### src/rtl/datamover_pkg.sv
// Shared types and constants for the memory-to-stream datamover.
package datamover_pkg;

  typedef enum logic [1:0] {
    IDLE = 2'd0,
    AR   = 2'd1,
    R    = 2'd2
  } state_t;

  localparam int         MIN_PKT_BYTES = 16;
  localparam int         MAX_PKT_BYTES = 1600;
  localparam int         AXI_4K        = 4096;
  localparam logic [1:0] BURST_INCR    = 2'b01;

endpackage

### src/rtl/datamover_if.sv
// Descriptor, AXI4 read (AR/R), AXI-Stream and error signals of the datamover.
// Every channel transfers on a clock edge where its valid and ready are both 1;
// a source holds valid and its payload stable until that transfer happens.
interface datamover_if #(parameter int DATA_WIDTH = 32);
  localparam int BYTES = DATA_WIDTH / 8;

  logic [31:0]           d_addr;
  logic [10:0]           d_len;
  logic                  d_tvalid;
  logic                  d_tready;

  logic [31:0]           m_araddr;
  logic [7:0]            m_arlen;
  logic [2:0]            m_arsize;
  logic [1:0]            m_arburst;
  logic                  m_arvalid;
  logic                  m_arready;

  logic [DATA_WIDTH-1:0] m_rdata;
  logic [1:0]            m_rresp;
  logic                  m_rlast;
  logic                  m_rvalid;
  logic                  m_rready;

  logic [DATA_WIDTH-1:0] s_tdata;
  logic [BYTES-1:0]      s_tkeep;
  logic                  s_tlast;
  logic                  s_tvalid;
  logic                  s_tready;

  logic                  err;

  modport master (
    input  d_addr, d_len, d_tvalid,
    output d_tready,
    output m_araddr, m_arlen, m_arsize, m_arburst, m_arvalid,
    input  m_arready,
    input  m_rdata, m_rresp, m_rlast, m_rvalid,
    output m_rready,
    output s_tdata, s_tkeep, s_tlast, s_tvalid,
    input  s_tready,
    output err
  );

  modport slave (
    output d_addr, d_len, d_tvalid,
    input  d_tready,
    input  m_araddr, m_arlen, m_arsize, m_arburst, m_arvalid,
    output m_arready,
    output m_rdata, m_rresp, m_rlast, m_rvalid,
    input  m_rready,
    input  s_tdata, s_tkeep, s_tlast, s_tvalid,
    output s_tready,
    input  err
  );

endinterface

### src/rtl/datamover_axis_out_reg.sv
// Single register stage driving the AXI-Stream output; a beat is loaded only
// when the stage is empty or being drained in the same cycle.
module axis_out_reg #(
  parameter int DATA_WIDTH = 32
) (
  input  logic                    clk,
  input  logic                    reset_n,
  input  logic                    in_valid,
  input  logic [DATA_WIDTH-1:0]   in_data,
  input  logic [DATA_WIDTH/8-1:0] in_keep,
  input  logic                    in_last,
  output logic                    in_ready,
  output logic [DATA_WIDTH-1:0]   s_tdata,
  output logic [DATA_WIDTH/8-1:0] s_tkeep,
  output logic                    s_tlast,
  output logic                    s_tvalid,
  input  logic                    s_tready
);

  assign in_ready = !s_tvalid || s_tready;

  always_ff @(posedge clk or negedge reset_n) begin
    if (!reset_n) begin
      s_tdata  <= '0;
      s_tkeep  <= '0;
      s_tlast  <= 1'b0;
      s_tvalid <= 1'b0;
    end else if (in_valid) begin
      s_tdata  <= in_data;
      s_tkeep  <= in_keep;
      s_tlast  <= in_last;
      s_tvalid <= 1'b1;
    end else if (s_tready) begin
      s_tvalid <= 1'b0;
    end
  end

endmodule

### src/rtl/datamover_out.sv
// Reads one packet per descriptor through AXI4 INCR bursts (never crossing 4 KB)
// and emits it as a single AXI-Stream packet.
module datamover_out
  import datamover_pkg::*;
#(
  parameter int DATA_WIDTH = 32,
  parameter int MAX_BURST  = 16
) (
  input  logic   clk,
  input  logic   reset_n,
  datamover_if.master bus,
  output state_t dbg_state
);

  localparam int BYTES = DATA_WIDTH / 8;
  localparam int SZ    = $clog2(BYTES);

  state_t            state, state_next;
  logic [31:0]       addr_q;
  logic [10:0]       rem_q;
  logic [8:0]        burst_q, beat_q;
  logic [BYTES-1:0]  last_keep_q, keep_c;
  logic              arvalid_q, d_ready_q, err_q;
  logic [31:0]       araddr_q;
  logic [7:0]        arlen_q;
  logic [11:0]       len_plus;
  logic [12:0]       to_4k, blen;
  logic              desc_hs, len_ok, ar_hs, r_hs, burst_final, pkt_final, out_ready;

  assign desc_hs     = bus.d_tvalid && d_ready_q;
  assign len_ok      = (bus.d_len >= 11'(MIN_PKT_BYTES)) && (bus.d_len <= 11'(MAX_PKT_BYTES));
  assign ar_hs       = (state == AR) && arvalid_q && bus.m_arready;
  assign r_hs        = bus.m_rvalid && bus.m_rready;
  assign burst_final = (beat_q == burst_q - 9'd1);
  assign pkt_final   = (rem_q == 11'd1);
  assign len_plus    = {1'b0, bus.d_len} + 12'(BYTES - 1);

  // Tail keep: low (len mod BYTES) lanes, or all lanes for an exact multiple.
  always_comb begin
    keep_c = '0;
    for (int i = 0; i < BYTES; i++)
      keep_c[i] = (bus.d_len[SZ-1:0] == '0) || (i < int'(bus.d_len[SZ-1:0]));
  end

  always_comb begin
    to_4k = (13'(AXI_4K) - {1'b0, addr_q[11:0]}) >> SZ;
    blen  = {2'b00, rem_q};
    if (blen > 13'(MAX_BURST)) blen = 13'(MAX_BURST);
    if (blen > to_4k)          blen = to_4k;
  end

  always_ff @(posedge clk or negedge reset_n) begin
    if (!reset_n) state <= IDLE;
    else          state <= state_next;
  end

  always_comb begin
    state_next = state;
    case (state)
      IDLE:    if (desc_hs && len_ok) state_next = AR;
      AR:      if (ar_hs) state_next = R;
      R:       if (r_hs && burst_final) state_next = pkt_final ? IDLE : AR;
      default: state_next = IDLE;
    endcase
  end

  always_ff @(posedge clk or negedge reset_n) begin
    if (!reset_n) begin
      addr_q      <= '0;
      rem_q       <= '0;
      burst_q     <= '0;
      beat_q      <= '0;
      last_keep_q <= '0;
      arvalid_q   <= 1'b0;
      araddr_q    <= '0;
      arlen_q     <= '0;
      d_ready_q   <= 1'b0;
      err_q       <= 1'b0;
    end else begin
      d_ready_q <= (state_next == IDLE);
      err_q     <= (desc_hs && !len_ok) ||
                   (r_hs && ((bus.m_rresp != 2'b00) || (bus.m_rlast != burst_final)));
      if (desc_hs && len_ok) begin
        addr_q      <= bus.d_addr & ~32'(BYTES - 1);
        rem_q       <= 11'(len_plus >> SZ);
        last_keep_q <= keep_c;
      end
      // The burst is sized in the first AR cycle and presented from the second.
      if ((state == AR) && !arvalid_q) begin
        arvalid_q <= 1'b1;
        araddr_q  <= addr_q;
        arlen_q   <= 8'(blen - 13'd1);
      end else if (ar_hs) begin
        arvalid_q <= 1'b0;
        burst_q   <= {1'b0, arlen_q} + 9'd1;
        beat_q    <= '0;
      end
      if (r_hs) begin
        beat_q <= beat_q + 9'd1;
        rem_q  <= rem_q - 11'd1;
        if (burst_final) addr_q <= addr_q + (32'(burst_q) << SZ);
      end
    end
  end

  axis_out_reg #(.DATA_WIDTH(DATA_WIDTH)) u_out (
    .clk      (clk),
    .reset_n  (reset_n),
    .in_valid (r_hs),
    .in_data  (bus.m_rdata),
    .in_keep  (pkt_final ? last_keep_q : {BYTES{1'b1}}),
    .in_last  (pkt_final),
    .in_ready (out_ready),
    .s_tdata  (bus.s_tdata),
    .s_tkeep  (bus.s_tkeep),
    .s_tlast  (bus.s_tlast),
    .s_tvalid (bus.s_tvalid),
    .s_tready (bus.s_tready)
  );

  assign bus.d_tready  = d_ready_q;
  assign bus.m_araddr  = araddr_q;
  assign bus.m_arlen   = arlen_q;
  assign bus.m_arsize  = 3'(SZ);
  assign bus.m_arburst = BURST_INCR;
  assign bus.m_arvalid = arvalid_q;
  assign bus.m_rready  = (state == R) && out_ready;
  assign bus.err       = err_q;
  assign dbg_state     = state;

endmodule

### src/flat_wrapper.sv
// flat-port wrapper written by rule: the top's interface ports become plain ports
module datamover_out_flat import datamover_pkg::*;
#(
  parameter int DATA_WIDTH = 32,
  parameter int MAX_BURST  = 16
)
  (clk, reset_n, dbg_state, bus_d_addr, bus_d_len, bus_d_tvalid, bus_d_tready, bus_m_araddr, bus_m_arlen, bus_m_arsize, bus_m_arburst, bus_m_arvalid, bus_m_arready, bus_m_rdata, bus_m_rresp, bus_m_rlast, bus_m_rvalid, bus_m_rready, bus_s_tdata, bus_s_tkeep, bus_s_tlast, bus_s_tvalid, bus_s_tready, bus_err);
  datamover_if #(.DATA_WIDTH(DATA_WIDTH)) bus_i ();
  input  logic clk;
  input  logic reset_n;
  output state_t dbg_state;
  input wire logic [$bits(bus_i.d_addr)-1:0] bus_d_addr;
  input wire logic [$bits(bus_i.d_len)-1:0] bus_d_len;
  input wire logic [$bits(bus_i.d_tvalid)-1:0] bus_d_tvalid;
  output wire logic [$bits(bus_i.d_tready)-1:0] bus_d_tready;
  output wire logic [$bits(bus_i.m_araddr)-1:0] bus_m_araddr;
  output wire logic [$bits(bus_i.m_arlen)-1:0] bus_m_arlen;
  output wire logic [$bits(bus_i.m_arsize)-1:0] bus_m_arsize;
  output wire logic [$bits(bus_i.m_arburst)-1:0] bus_m_arburst;
  output wire logic [$bits(bus_i.m_arvalid)-1:0] bus_m_arvalid;
  input wire logic [$bits(bus_i.m_arready)-1:0] bus_m_arready;
  input wire logic [$bits(bus_i.m_rdata)-1:0] bus_m_rdata;
  input wire logic [$bits(bus_i.m_rresp)-1:0] bus_m_rresp;
  input wire logic [$bits(bus_i.m_rlast)-1:0] bus_m_rlast;
  input wire logic [$bits(bus_i.m_rvalid)-1:0] bus_m_rvalid;
  output wire logic [$bits(bus_i.m_rready)-1:0] bus_m_rready;
  output wire logic [$bits(bus_i.s_tdata)-1:0] bus_s_tdata;
  output wire logic [$bits(bus_i.s_tkeep)-1:0] bus_s_tkeep;
  output wire logic [$bits(bus_i.s_tlast)-1:0] bus_s_tlast;
  output wire logic [$bits(bus_i.s_tvalid)-1:0] bus_s_tvalid;
  input wire logic [$bits(bus_i.s_tready)-1:0] bus_s_tready;
  output wire logic [$bits(bus_i.err)-1:0] bus_err;
  assign bus_i.d_addr = bus_d_addr;
  assign bus_i.d_len = bus_d_len;
  assign bus_i.d_tvalid = bus_d_tvalid;
  assign bus_d_tready = bus_i.d_tready;
  assign bus_m_araddr = bus_i.m_araddr;
  assign bus_m_arlen = bus_i.m_arlen;
  assign bus_m_arsize = bus_i.m_arsize;
  assign bus_m_arburst = bus_i.m_arburst;
  assign bus_m_arvalid = bus_i.m_arvalid;
  assign bus_i.m_arready = bus_m_arready;
  assign bus_i.m_rdata = bus_m_rdata;
  assign bus_i.m_rresp = bus_m_rresp;
  assign bus_i.m_rlast = bus_m_rlast;
  assign bus_i.m_rvalid = bus_m_rvalid;
  assign bus_m_rready = bus_i.m_rready;
  assign bus_s_tdata = bus_i.s_tdata;
  assign bus_s_tkeep = bus_i.s_tkeep;
  assign bus_s_tlast = bus_i.s_tlast;
  assign bus_s_tvalid = bus_i.s_tvalid;
  assign bus_i.s_tready = bus_s_tready;
  assign bus_err = bus_i.err;
  datamover_out #(.DATA_WIDTH(DATA_WIDTH), .MAX_BURST(MAX_BURST)) u_core (.clk(clk), .reset_n(reset_n), .bus(bus_i), .dbg_state(dbg_state));
endmodule
### config.mk
export PLATFORM = asap7
export DESIGN_NAME = datamover_out_flat
export DESIGN_NICKNAME = d
export VERILOG_FILES = /design/src/rtl/datamover_pkg.sv /design/src/rtl/datamover_if.sv /design/src/rtl/datamover_axis_out_reg.sv /design/src/rtl/datamover_out.sv /design/src/flat_wrapper.sv
export SDC_FILE = /design/constraint.sdc
export NUM_CORES = 1
export LEC_CHECK = 0
export ABC_AREA = 1
export BUFFER_PORTS_ARGS = -buffer_cell BUFx2_ASAP7_75t_R
export CORE_MARGIN = 2.5
export CORE_UTILIZATION = 60
export CORNER = WC
export CTS_CLUSTER_DIAMETER = 8
export DETAILED_ROUTE_END_ITERATION = 10
export PLACE_DENSITY = 0.91
export SKIP_LAST_GASP = 1
export SLEW_MARGIN = 40
export SYNTH_ARGS = -nofsm -noshare
export SYNTH_HDL_FRONTEND = slang
export SYNTH_SLANG_ARGS = --single-unit
### constraint.sdc
# times in ps, capacitances in fF
create_clock -name clk -period 1812 [get_ports clk]
set_input_delay 271.8 -clock clk [delete_from_list [all_inputs] [get_ports clk]]
set_output_delay 271.8 -clock clk [all_outputs]
set_load 1 [all_outputs]
==> run_results.csv, run 1 <==
group,metric,value,unit
clock_tree,cts_buffer_depth,2,
cells_and_area,nNetsFinal,1441,
sta,period_minus_slack,830,ps
clock_tree,clockRootBuffer,"BUFx4",
clock_tree,cts_tree,"done",
die,ios,173,
run,cap_violations,0,
global_route,grt_overflow,0,
logic_synthesis,synth.distinct_cells,40,
die,initial_core_util,61.5,%
logic_synthesis,synth_async_sr_flop_share,100,%
clock_tree,cts_buffers,17,
global_route,grt_max_degree,74,
logic_synthesis,synth_area,138,um2
power_and_ir_drop,peakVddDrop,0.000935,V
logic_synthesis,yosys_most_used_dff,"DFFASRHQNx1",
clock_tree,clk_latency,125,ps
cells_and_area,drive_gt1_share,26.8,%
cells_and_area,fillers,1018,
clock_tree,ctsHoldBuffers,0,
clock_tree,h-tree-depth,4,
critical_path,crit_fanout,9,
sta,hold_viol_final,0,
power_and_ir_drop,power.switching,0.180,mW
cells_and_area,area.growth.synth_to_final,20.2,%
power_and_ir_drop,clockPowerShare,16.5,%
route,ant_nets,0,
sta,rsz0062_at_grt,"false",
route,num_vias,10100,
cells_and_area,layoutNonFillerInstCount,1477,
sta,setup_viol_count_final,0,
sta,finalCritPeriodShare,45.8,%
hold_path,hp-class,"flip-flop to flip-flop",
sta,tns,0,ps
cells_and_area,ff_latch_area,55.0,um2
clock_tree,cts_sinks,145,
cells_and_area,final_cell_mix,"INVx1 (170), BUFx2 (168), TIEHIx1 (147), DFFASRHQNx1 (145), NOR2x1 (121)",
place,place.port_buffers,165,
route,m3_wirelength,1.50,mm
cells_and_area,utilization,73.9,%
power_and_ir_drop,total_leakage_power,1690,nW
route,vias_per_cell,6.83,
global_route,track_usage,9.18,%
clock_tree,cts.clk_slew.worst_paths,25,ps
logic_synthesis,yosys-top-cells-area,"DFFASRHQNx1 (40%), NOR2x1 (7.7%), NAND2x1 (7.0%)",
logic_synthesis,synth.avg_cell_area,0.132,um2
logic_synthesis,ys_warn_count,1,
route,wl_m4,394,um
place,dp_hpwl,2.44,mm
route,first_pass_iters,3,
power_and_ir_drop,swShare,40.6,%
power_and_ir_drop,combPwrFrac,52.2,%
place,placed_cells,1439,
route,drt-total-wl,3.12,mm
sta,fin_ws,982,ps
cells_and_area,fin_area,166,um2
logic_synthesis,seq_area_frac_synth,39.8,%
logic_synthesis,yosysTopAreaCell,"DFFASRHQNx1",
sta,fmax,1.21,GHz
die,core_area,225,um2
logic_synthesis,netlist_instances,1046,
clock_tree,cts_setup_buffers,0,
logic_synthesis,synth_top_cell_area_share,39.8,%
cells_and_area,antenna_cells,0,
critical_path,cp_data_arrival_time,911,ps
cells_and_area,final_common_cell,"INVx1",
power_and_ir_drop,p_int,0.261,mW
route,first_iter_violations,311,
outcome,outcome,"complete, no violations",
die,fp.dieW,20.2,um
critical_path,crit_required,1893,ps
sta,timing.hold.ws,81.0,ps
route,drt-m2-wl,985,um
sta,worst_clock_skew,8.59,ps
clock_tree,cts_resized,0,
power_and_ir_drop,seqPwrFrac,31.2,%
die,fp-row-count,55,
critical_path,critPathLaunchType,"input port",
place,pre_cts_slack,863,ps
global_route,grt_first_pass_wirelength,4.87,mm
sta,slew_violations,0,
logic_synthesis,ys_seq_elements,145,
route,drc,0,
sta,relSlewSlack,46.1,%
die,die_h,20.2,um
die,dieArea,407,um2
global_route,first_global_vias,9350,
power_and_ir_drop,p_total,0.443,mW
route,wl_per_cell,2.11,um
sta,worst_pin_slew,173,ps
power_and_ir_drop,power_density,2670,mW/mm2
place,dpl-instance-area,159,um2
place,place_congestion,0.557,
critical_path,critical_path_class,"input port to flip-flop",
critical_path,worstSetupEndpointType,"flip-flop",
cells_and_area,multi_input_area,70.8,um2
-- path summary, 6_finish.rpt --
check | cells past startpoint | slack (ps) | start | end
max in group asynchronous | 5 | 1439 | reset_n | u_core.bus.m_araddr[1]
max | 16 | 982 | bus_d_len[0] | u_core.addr_q[4]
max reg2reg | 14 | 1001 | u_core.burst_q[0] | u_core.addr_q[4]
min | 1 | 81 | u_core.last_keep_q[1] | u_core.u_out.s_tkeep[1]
min reg2reg | 1 | 81 | u_core.last_keep_q[1] | u_core.u_out.s_tkeep[1]
min in group asynchronous | 1 | 136 | reset_n | u_core.u_out.s_tdata[19]
-- sequential cells by signal (all words and copies together), names as in the netlist, 2 cells and up --
register / cells
u_core.beat_q: 9
u_core.burst_q: 9
u_core.u_out.s_tkeep: 4
u_core.u_out.s_tdata: 32
u_core.bus.m_arlen: 5
u_core.last_keep_q: 4
u_core.addr_q: 32
u_core.rem_q: 11
u_core.bus.m_araddr: 32
u_core.dbg_state: 2
-- power groups by stage --
stage	clock network, mW	logic, mW	registers (mW)
after floorplan	0	0.188	0.134
after global placement	0	0.219	0.139
after detailed placement	0	0.227	0.139
after CTS	0.0736	0.229	0.138
after global routing	0.0762	0.244	0.140
final	0.0732	0.231	0.138
-- kinds of logic after synthesis --
| logic type | share of synthesized area [%] |
|---|---|
| adder cells (fa/ha/maj) | 0.538 |
| XOR/XNOR | 5.70 |
| AND/OR/NAND/NOR | 30.2 |
| flip-flops | 39.8 |
| other | 0.0633 |
| buffers and inverters | 8.91 |
| AO/OA/AOI/OAI | 14.8 |
-- worst max-delay path: stages --
cell and delay [ps]:
BUFx2 22, INVx1 16, NAND2x1 41, NOR2x1 25, INVx1 23, OAI21x1 17, AO21x1 34, OA21x2 35
NAND2x1 74, INVx2 50, AOI21x1 87, BUFx2 83, BUFx6f 47, BUFx6f 36, NAND2x1 17, NAND2x1 22
-- cell type report --
class,instances,area share (%)
Clock buffer,24,2.76
Clock inverter,8,0.597
Inverter,175,4.66
Multi-Input combinational cell,668,42.6
Sequential cell,145,33.1
Tap cell,110,1.93
Tie cell,150,3.95
Timing Repair Buffer,197,10.4
-- metal layers --
layer	up-vias	GRT usage, %	share of wire [%]
M5	2	4.33	7.7
M4	156	2.91	13
M7	-	0	0
M2	5390	20.0	32
M1	3752	-	-
M3	791	17.8	48
M6	0	0	0
-- synthesized netlist by cell type (2+ instances only) --
library cell and instances:
AND4x1 5, BUFx2 47, NAND2x1 110, NOR2x2 23
FAx1 3, AND2x2 24, NAND3x2 2, OAI21x1 31
INVx2 2, AOI22x1 10, OR2x2 2, AND3x1 67
INVx1 173, NAND3x1 16, XNOR2x2 8, OR3x1 11
DFFASRHQNx1 145, XOR2x2 40, NAND2x2 11, AO221x1 5
AO32x1 11, OA211x2 3, OA21x2 15, AO21x1 104
AOI21x1 19, OR4x1 2, NOR3x1 17, BUFx3 4
AND5x1 2, BUFx6f 4, NOR2x1 121
(Power assumes the default switching activity.)
==> run 2, diff against run 1 <==
--- a/config.mk
+++ b/config.mk
@@ -5,14 +5,14 @@
 export SDC_FILE = /design/constraint.sdc
 export NUM_CORES = 1
 export LEC_CHECK = 0
-export ABC_AREA = 1
+export ABC_AREA = 0
 export BUFFER_PORTS_ARGS = -buffer_cell BUFx2_ASAP7_75t_R
 export CORE_MARGIN = 2.5
-export CORE_UTILIZATION = 60
+export CORE_UTILIZATION = 57
 export CORNER = WC
 export CTS_CLUSTER_DIAMETER = 8
 export DETAILED_ROUTE_END_ITERATION = 10
-export PLACE_DENSITY = 0.91
+export PLACE_DENSITY = 0.88
 export SKIP_LAST_GASP = 1
 export SLEW_MARGIN = 40
 export SYNTH_ARGS = -nofsm -noshare
==> constraint.sdc (replaced) <==
# times in ps, capacitances in fF
create_clock -name clk -period 790 [get_ports clk]
set_input_delay 118.5 -clock clk [delete_from_list [all_inputs] [get_ports clk]]
set_output_delay 118.5 -clock clk [all_outputs]
set_load 1 [all_outputs]
==> run 2 against run 1 <==
- setup slack worse by 890 ps
- clock skew up 1.3 ps
- total power up 120%
- register-to-register slack worse by 910 ps
- die area down 3.2%
- worst hold slack worse by 72 ps
- critical path depth down 6
- design area down 9.3%
- clock power up 130%
- global-route usage down 0.79 points
- synthesized cell count down 12%
==> run_results.csv, run 2 <==
group,metric,value,unit
logic_synthesis,synth_top_cell_area_share,43.8,%
logic_synthesis,seq_area_frac_synth,43.8,%
critical_path,cp_data_arrival_time,808,ps
logic_synthesis,yosys.area_share.adder,1.32,%
logic_synthesis,ys_top_cells_by_count,"DFFASRHQNx1 (145), INVx1 (145), AO21x1 (94), AND3x1 (69), BUFx2 (56)",
route,drt-total-wl,2.81,mm
sta,timing.hold.ws,8.83,ps
critical_path,r2r-start,"u_core.addr_q[3]",
logic_synthesis,synth_comb_area_leader,"compound AO/OA/AOI/OAI gates",
route,first_iter_violations,275,
cells_and_area,layoutNonFillerInstCount,1326,
clock_tree,cts_buffer_depth,2,
sta,rsz0062_at_grt,"false",
clock_tree,cts_sinks,145,
clock_tree,clockRootBuffer,"BUFx4",
critical_path,r2r.worst_path.cells,10,
sta,slew_violations,0,
critical_path,critical_path.startpoint,"u_core.addr_q[3]",
critical_path,crit_required,902,ps
global_route,grt_max_degree,61,
die,ios,173,
power_and_ir_drop,power_density,6500,mW/mm2
cells_and_area,drive_gt1_share,32.3,%
critical_path,critical_path_class,"flip-flop to flip-flop",
clock_tree,cts_buffers,17,
clock_tree,cts.clk_slew.worst_paths,25,ps
logic_synthesis,yosys-top-cells-area,"DFFASRHQNx1 (44%), AO21x1 (6.5%), INVx1 (5.0%)",
route,first_pass_iters,4,
logic_synthesis,synth.avg_cell_area,0.137,um2
die,initial_core_util,58.2,%
sta,period_minus_slack,695,ps
logic_synthesis,yosys_most_used_dff,"DFFASRHQNx1",
die,dieArea,394,um2
clock_tree,h-tree-depth,4,
global_route,track_usage,8.39,%
cells_and_area,antenna_cells,0,
clock_tree,cts_tree,"done",
cells_and_area,final_common_cell,"BUFx2",
logic_synthesis,synth-xor-area-share,4.99,%
sta,worst_clock_skew,9.90,ps
place,place.port_buffers,165,
clock_tree,clk_latency,126,ps
global_route,grt_overflow,0,
route,ant_nets,0,
critical_path,critPathLaunchType,"flip-flop",
route,wl_per_cell,2.12,um
sta,hold_viol_final,0,
die,fp-row-count,54,
power_and_ir_drop,peakVddDrop,0.00244,V
logic_synthesis,synth_area,126,um2
logic_synthesis,ys_warn_count,1,
logic_synthesis,synth.distinct_cells,46,
sta,tns,0,ps
route,num_vias,9462,
critical_path,ff2ff_setup_slack,95,ps
critical_path,setup.worst_path.end,"u_core.addr_q[29]",
power_and_ir_drop,p_total,0.978,mW
sta,setup_viol_count_final,0,
logic_synthesis,synth_async_sr_flop_share,100,%
logic_synthesis,yosysTopAreaCell,"DFFASRHQNx1",
route,drc,0,
cells_and_area,final_cell_mix,"BUFx2 (175), TIEHIx1 (147), INVx1 (145), DFFASRHQNx1 (145), AO21x1 (94)",
logic_synthesis,ys_seq_elements,145,
cells_and_area,nNetsFinal,1292,
logic_synthesis,yosys.area_share.simple,20.2,%
place,placed_cells,1290,
critical_path,worstSetupEndpointType,"flip-flop",
logic_synthesis,synth_compound_area_share,20.4,%
cells_and_area,fin_area,151,um2
die,fp.dieW,19.8,um
cells_and_area,fillers,1086,
critical_path,r2r-end,"u_core.addr_q[29]",
place,dp_hpwl,2.16,mm
sta,fmax,1.44,GHz
place,dpl-instance-area,145,um2
global_route,first_global_vias,8592,
die,core_area,216,um2
sta,worst_pin_slew,176,ps
die,die_h,19.8,um
critical_path,crit_fanout,12,
logic_synthesis,netlist_instances,916,
run,cap_violations,0,
clock_tree,cts_setup_buffers,0,
hold_path,hp-class,"input port to asynchronous set/reset pin",
sta,finalCritPeriodShare,88.0,%
outcome,outcome,"complete, no violations",
power_and_ir_drop,total_leakage_power,1480,nW
route,vias_per_cell,7.14,
sta,relSlewSlack,44.9,%
global_route,grt_first_pass_wirelength,4.33,mm
cells_and_area,area.growth.synth_to_final,19.8,%
place,place_congestion,0.581,
==> run 2: cell count changes after synthesis, moves of 22 or more <==
cell	change
OA21x2	+33
OR2x2	+24
NAND2x1	-58
INVx1	-28
XOR2x2	-22
NOR2x2	-23
NOR2x1	-94
OR3x1	+22
==> run 2: worst max-delay path: stages (launching register included) <==
cell         delay, ps
DFFASRHQNx1        127
INVx1               42
FAx1                46
MAJx2               52
MAJx2               54
OR3x1               59
AO31x2              41
OR3x1               93
OR2x2               67
OA211x2             53
OR3x1               45
==> run 2: final cells by class <==
type,instances,area [um2],area share (%)
Tap cell,108,3.15,2.09
Inverter,145,6.34,4.21
Tie cell,150,6.56,4.36
Clock inverter,9,0.846,0.562
Sequential cell,145,55.0,36.5
Multi-Input combinational cell,557,58.9,39.1
Clock buffer,23,4.48,2.97
Timing Repair Buffer,189,15.3,10.1
==> run 2: through the flow <==
step	util, %	setup WS [ps]
2_1_floorplan	-	141
3_3_place_gp	66.4	109
3_5_place_dp	67.0	106
4_1_cts	69.5	100
5_1_grt	69.8	78.2
6_report	69.8	94.5
==> run 2: kinds of logic (layout without fill, tap and decap cells) <==
kind of cell             after synthesis  in the layout
other                                  2            150
adder cells (fa/ha/maj)               11             11
XOR/XNOR                              39             39
AO/OA/AOI/OAI                        238            238
buffers and inverters                212            366
AND/OR/NAND/NOR                      269            269
flip-flops                           145            145
==> run 2: where the power goes <==
part / total [mW] / internal [mW] / switching (mW)
Combinational: 0.468 / 0.245 / 0.222
Sequential: 0.344 / 0.273 / 0.0703
Clock: 0.166 / 0.0963 / 0.0696
==> run 2: worst min-delay path by stage <==
stage / from / to / slack (ps) / cells past startpoint
after floorplan: u_core.last_keep_q[0] / u_core.last_keep_q[0] / 77 / 1
after detailed placement: u_core.last_keep_q[0] / u_core.last_keep_q[0] / 82 / 1
after global placement: u_core.last_keep_q[0] / u_core.last_keep_q[0] / 81 / 1
after CTS: bus_s_tready / u_core.u_out.s_tvalid / 5 / 2
final: reset_n / u_core.bus.m_araddr[30] / 9 / 2
after global routing: reset_n / u_core.bus.m_araddr[28] / 4 / 2
==> run 2: what timing repair did <==
| action | CTS | global route |
|---|---|---|
| endpoints found under the setup margin | 0 | 0 |
| hold buffers | 1 | 1 |
| hold endpoints to repair | 15 | 1 |
| resized for setup | 0 | 0 |
==> run 2: per-layer routing <==
metal / GRT usage, % / up-vias / wire, um / share of wire, %
M7: 0 / - / 0 / 0
M6: 0 / 0 / 0 / 0
M4: 3.78 / 136 / 396 / 14
M5: 3.03 / 0 / 163 / 5.8
M1: - / 3493 / - / -
M2: 18.2 / 5141 / 934 / 33
M3: 16.2 / 692 / 1310 / 47
==> run 3, diff against run 2 <==
--- a/config.mk
+++ b/config.mk
@@ -13,6 +13,7 @@
 export CTS_CLUSTER_DIAMETER = 8
 export DETAILED_ROUTE_END_ITERATION = 10
 export PLACE_DENSITY = 0.88
+export REMOVE_ABC_BUFFERS = 1
 export SKIP_LAST_GASP = 1
 export SLEW_MARGIN = 40
 export SYNTH_ARGS = -nofsm -noshare
==> run 3 against run 2 <==
- total power shrank 0.46%
- via count shrank 1.3%
- largest power group unchanged
- clock skew shrank 0.42 ps
- critical path type unchanged
- utilization grew 0.34 points
- global-route usage grew 0.26 points
- non-clock buffer count shrank 2
==> run_results.csv, run 3 (synthesis results as in run 2) <==
group,metric,value,unit
critical_path,r2r-end,"u_core.addr_q[30]",
place,placed_cells,1288,
clock_tree,cts_sinks,145,
route,m3_wirelength,1.36,mm
clock_tree,h-tree-depth,4,
critical_path,ff2ff_setup_slack,91,ps
sta,fmax,1.43,GHz
route,drc,0,
power_and_ir_drop,total_leakage_power,1470,nW
place,place_congestion,0.557,
critical_path,crit_fanout,12,
global_route,grt_first_pass_wirelength,4.42,mm
global_route,first_global_vias,8517,
clock_tree,cts_setup_buffers,0,
die,die_h,19.8,um
sta,hold_viol_final,0,
critical_path,timing.critical_path.buf_inv,1,
critical_path,cp_num_cells,10,
outcome,outcome,"complete, no violations",
sta,rsz0062_at_grt,"false",
run,cap_violations,0,
die,ios,173,
critical_path,worst_path_dominant_cell_family,"simple AND/OR/NAND/NOR gates",
clock_tree,cts_buffer_depth,2,
clock_tree,cts_tree,"done",
route,wl_m4,422,um
global_route,grt_overflow,0,
sta,tns,0,ps
cells_and_area,area.growth.synth_to_final,20.4,%
clock_tree,clockRootBuffer,"BUFx4",
critical_path,setup.worst_path.end,"u_core.addr_q[30]",
critical_path,r2r-start,"u_core.burst_q[1]",
clock_tree,ctsHoldBuffers,0,
sta,timing.hold.ws,12.9,ps
cells_and_area,final_common_cell,"BUFx2",
power_and_ir_drop,p_total,0.973,mW
cells_and_area,layoutNonFillerInstCount,1324,
critical_path,slowest_stage,"DFFASRHQNx1",
cells_and_area,antenna_cells,0,
clock_tree,cts.clk_slew.worst_paths,26,ps
die,fp-row-count,54,
place,place.port_buffers,165,
die,fp.dieW,19.8,um
global_route,grt_max_degree,94,
sta,period_minus_slack,699,ps
critical_path,path_cells,"INVx1, FAx1, MAJx2, MAJx2, OR3x1, AO31x2, OR3x1, OR5x1, OAI22x1, AO21x1",
clock_tree,cts_resized,0,
sta,relSlewSlack,48.2,%
critical_path,critical_path_class,"flip-flop to flip-flop",
sta,worst_pin_slew,166,ps
cells_and_area,multi_input_area,58.9,um2
critical_path,critical_path.startpoint,"u_core.burst_q[1]",
sta,slew_violations,0,
route,ant_nets,0,
route,first_pass_iters,4,
power_and_ir_drop,power_density,6430,mW/mm2
critical_path,critPathLaunchType,"flip-flop",
route,drt-m2-wl,938,um
die,initial_core_util,58.2,%
sta,finalCritPeriodShare,88.4,%
cells_and_area,ff_latch_area,55.0,um2
cells_and_area,fillers,1082,
place,dpl-instance-area,144,um2
route,first_iter_violations,325,
route,num_vias,9335,
hold_path,hp-class,"input port to asynchronous set/reset pin",
global_route,track_usage,8.66,%
cells_and_area,fin_area,151,um2
critical_path,cp_data_arrival_time,792,ps
cells_and_area,final_cell_mix,"BUFx2 (175), TIEHIx1 (147), INVx1 (145), DFFASRHQNx1 (145), AO21x1 (94)",
sta,setup_viol_count_final,0,
critical_path,crit_required,883,ps
die,dieArea,394,um2
place,dp_hpwl,2.15,mm
critical_path,worstSetupEndpointType,"flip-flop",
route,wl_per_cell,2.15,um
die,core_area,216,um2
cells_and_area,drive_gt1_share,32.2,%
clock_tree,cts_buffers,17,
critical_path,r2r.worst_path.cells,10,
cells_and_area,nNetsFinal,1290,
power_and_ir_drop,peakVddDrop,0.00246,V
route,vias_per_cell,7.05,
clock_tree,clk_latency,127,ps
route,drt-total-wl,2.85,mm
sta,worst_clock_skew,9.48,ps
critical_path,slowest_delay,126,ps
run 3: cell count changes in the layout (fill, tap and decap cells not counted), moves of 2 or more:
cell / delta
BUFx6f: -7
BUFx3: +5
CKINVDCx5p33: +4
BUFx8: -3
INVx6: +3
BUFx10: -2
BUFx12: +2
BUFx12f: -2
CKINVDCx6p67: +2
INVx4: -2
run 3: power breakdown:
| part | switching, mW | internal (mW) |
|---|---|---|
| logic | 0.222 | 0.244 |
| registers | 0.0703 | 0.273 |
| clock network | 0.0810 | 0.0811 |
run 3: per-layer routing:
metal	vias up	track usage (%)	share of wire, %
M4	114	5.07	15
M7	-	0	0
M5	0	2.55	4.6
M6	0	0	0
M3	677	16.7	48
M2	5054	18.3	33
M1	3490	-	-
run 3: worst reg2reg max path, stage by stage, from the launching register on:
cell	delay, ps
DFFASRHQNx1	126
INVx1	49
FAx1	45
MAJx2	53
MAJx2	53
OR3x1	60
AO31x2	42
OR3x1	91
OR5x1	92
OAI22x1	25
AO21x1	31
run 3: stage by stage:
stage | setup WS [ps] | util [%]
detailed placement | 104 | 66.7
CTS | 97.7 | 69.7
floorplan | -80.3 | -
global route | 74.0 | 70.1
finish | 91.5 | 70.1
global placement | 110 | 66.4
run 3: how the worst min path moves through the flow:
stage | startpoint | endpoint | slack (ps)
6_report | reset_n | u_core.bus.m_araddr[10] | 13
5_1_grt | reset_n | u_core.bus.m_araddr[10] | 8
4_1_cts | bus_s_tready | u_core.u_out.s_tvalid | 2
3_5_place_dp | u_core.last_keep_q[3] | u_core.last_keep_q[3] | 81
3_3_place_gp | u_core.last_keep_q[3] | u_core.last_keep_q[3] | 80
2_1_floorplan | u_core.last_keep_q[0] | u_core.last_keep_q[0] | 77
run 3: layout make-up:
class | instances | share of cell area [%]
clock buffer | 17 | 2.23
tie | 150 | 4.34
multi-input combinational | 557 | 39.0
inverter | 145 | 4.19
sequential | 145 | 36.3
tap | 108 | 2.08
timing repair buffer | 187 | 9.80
clock inverter | 15 | 2.08
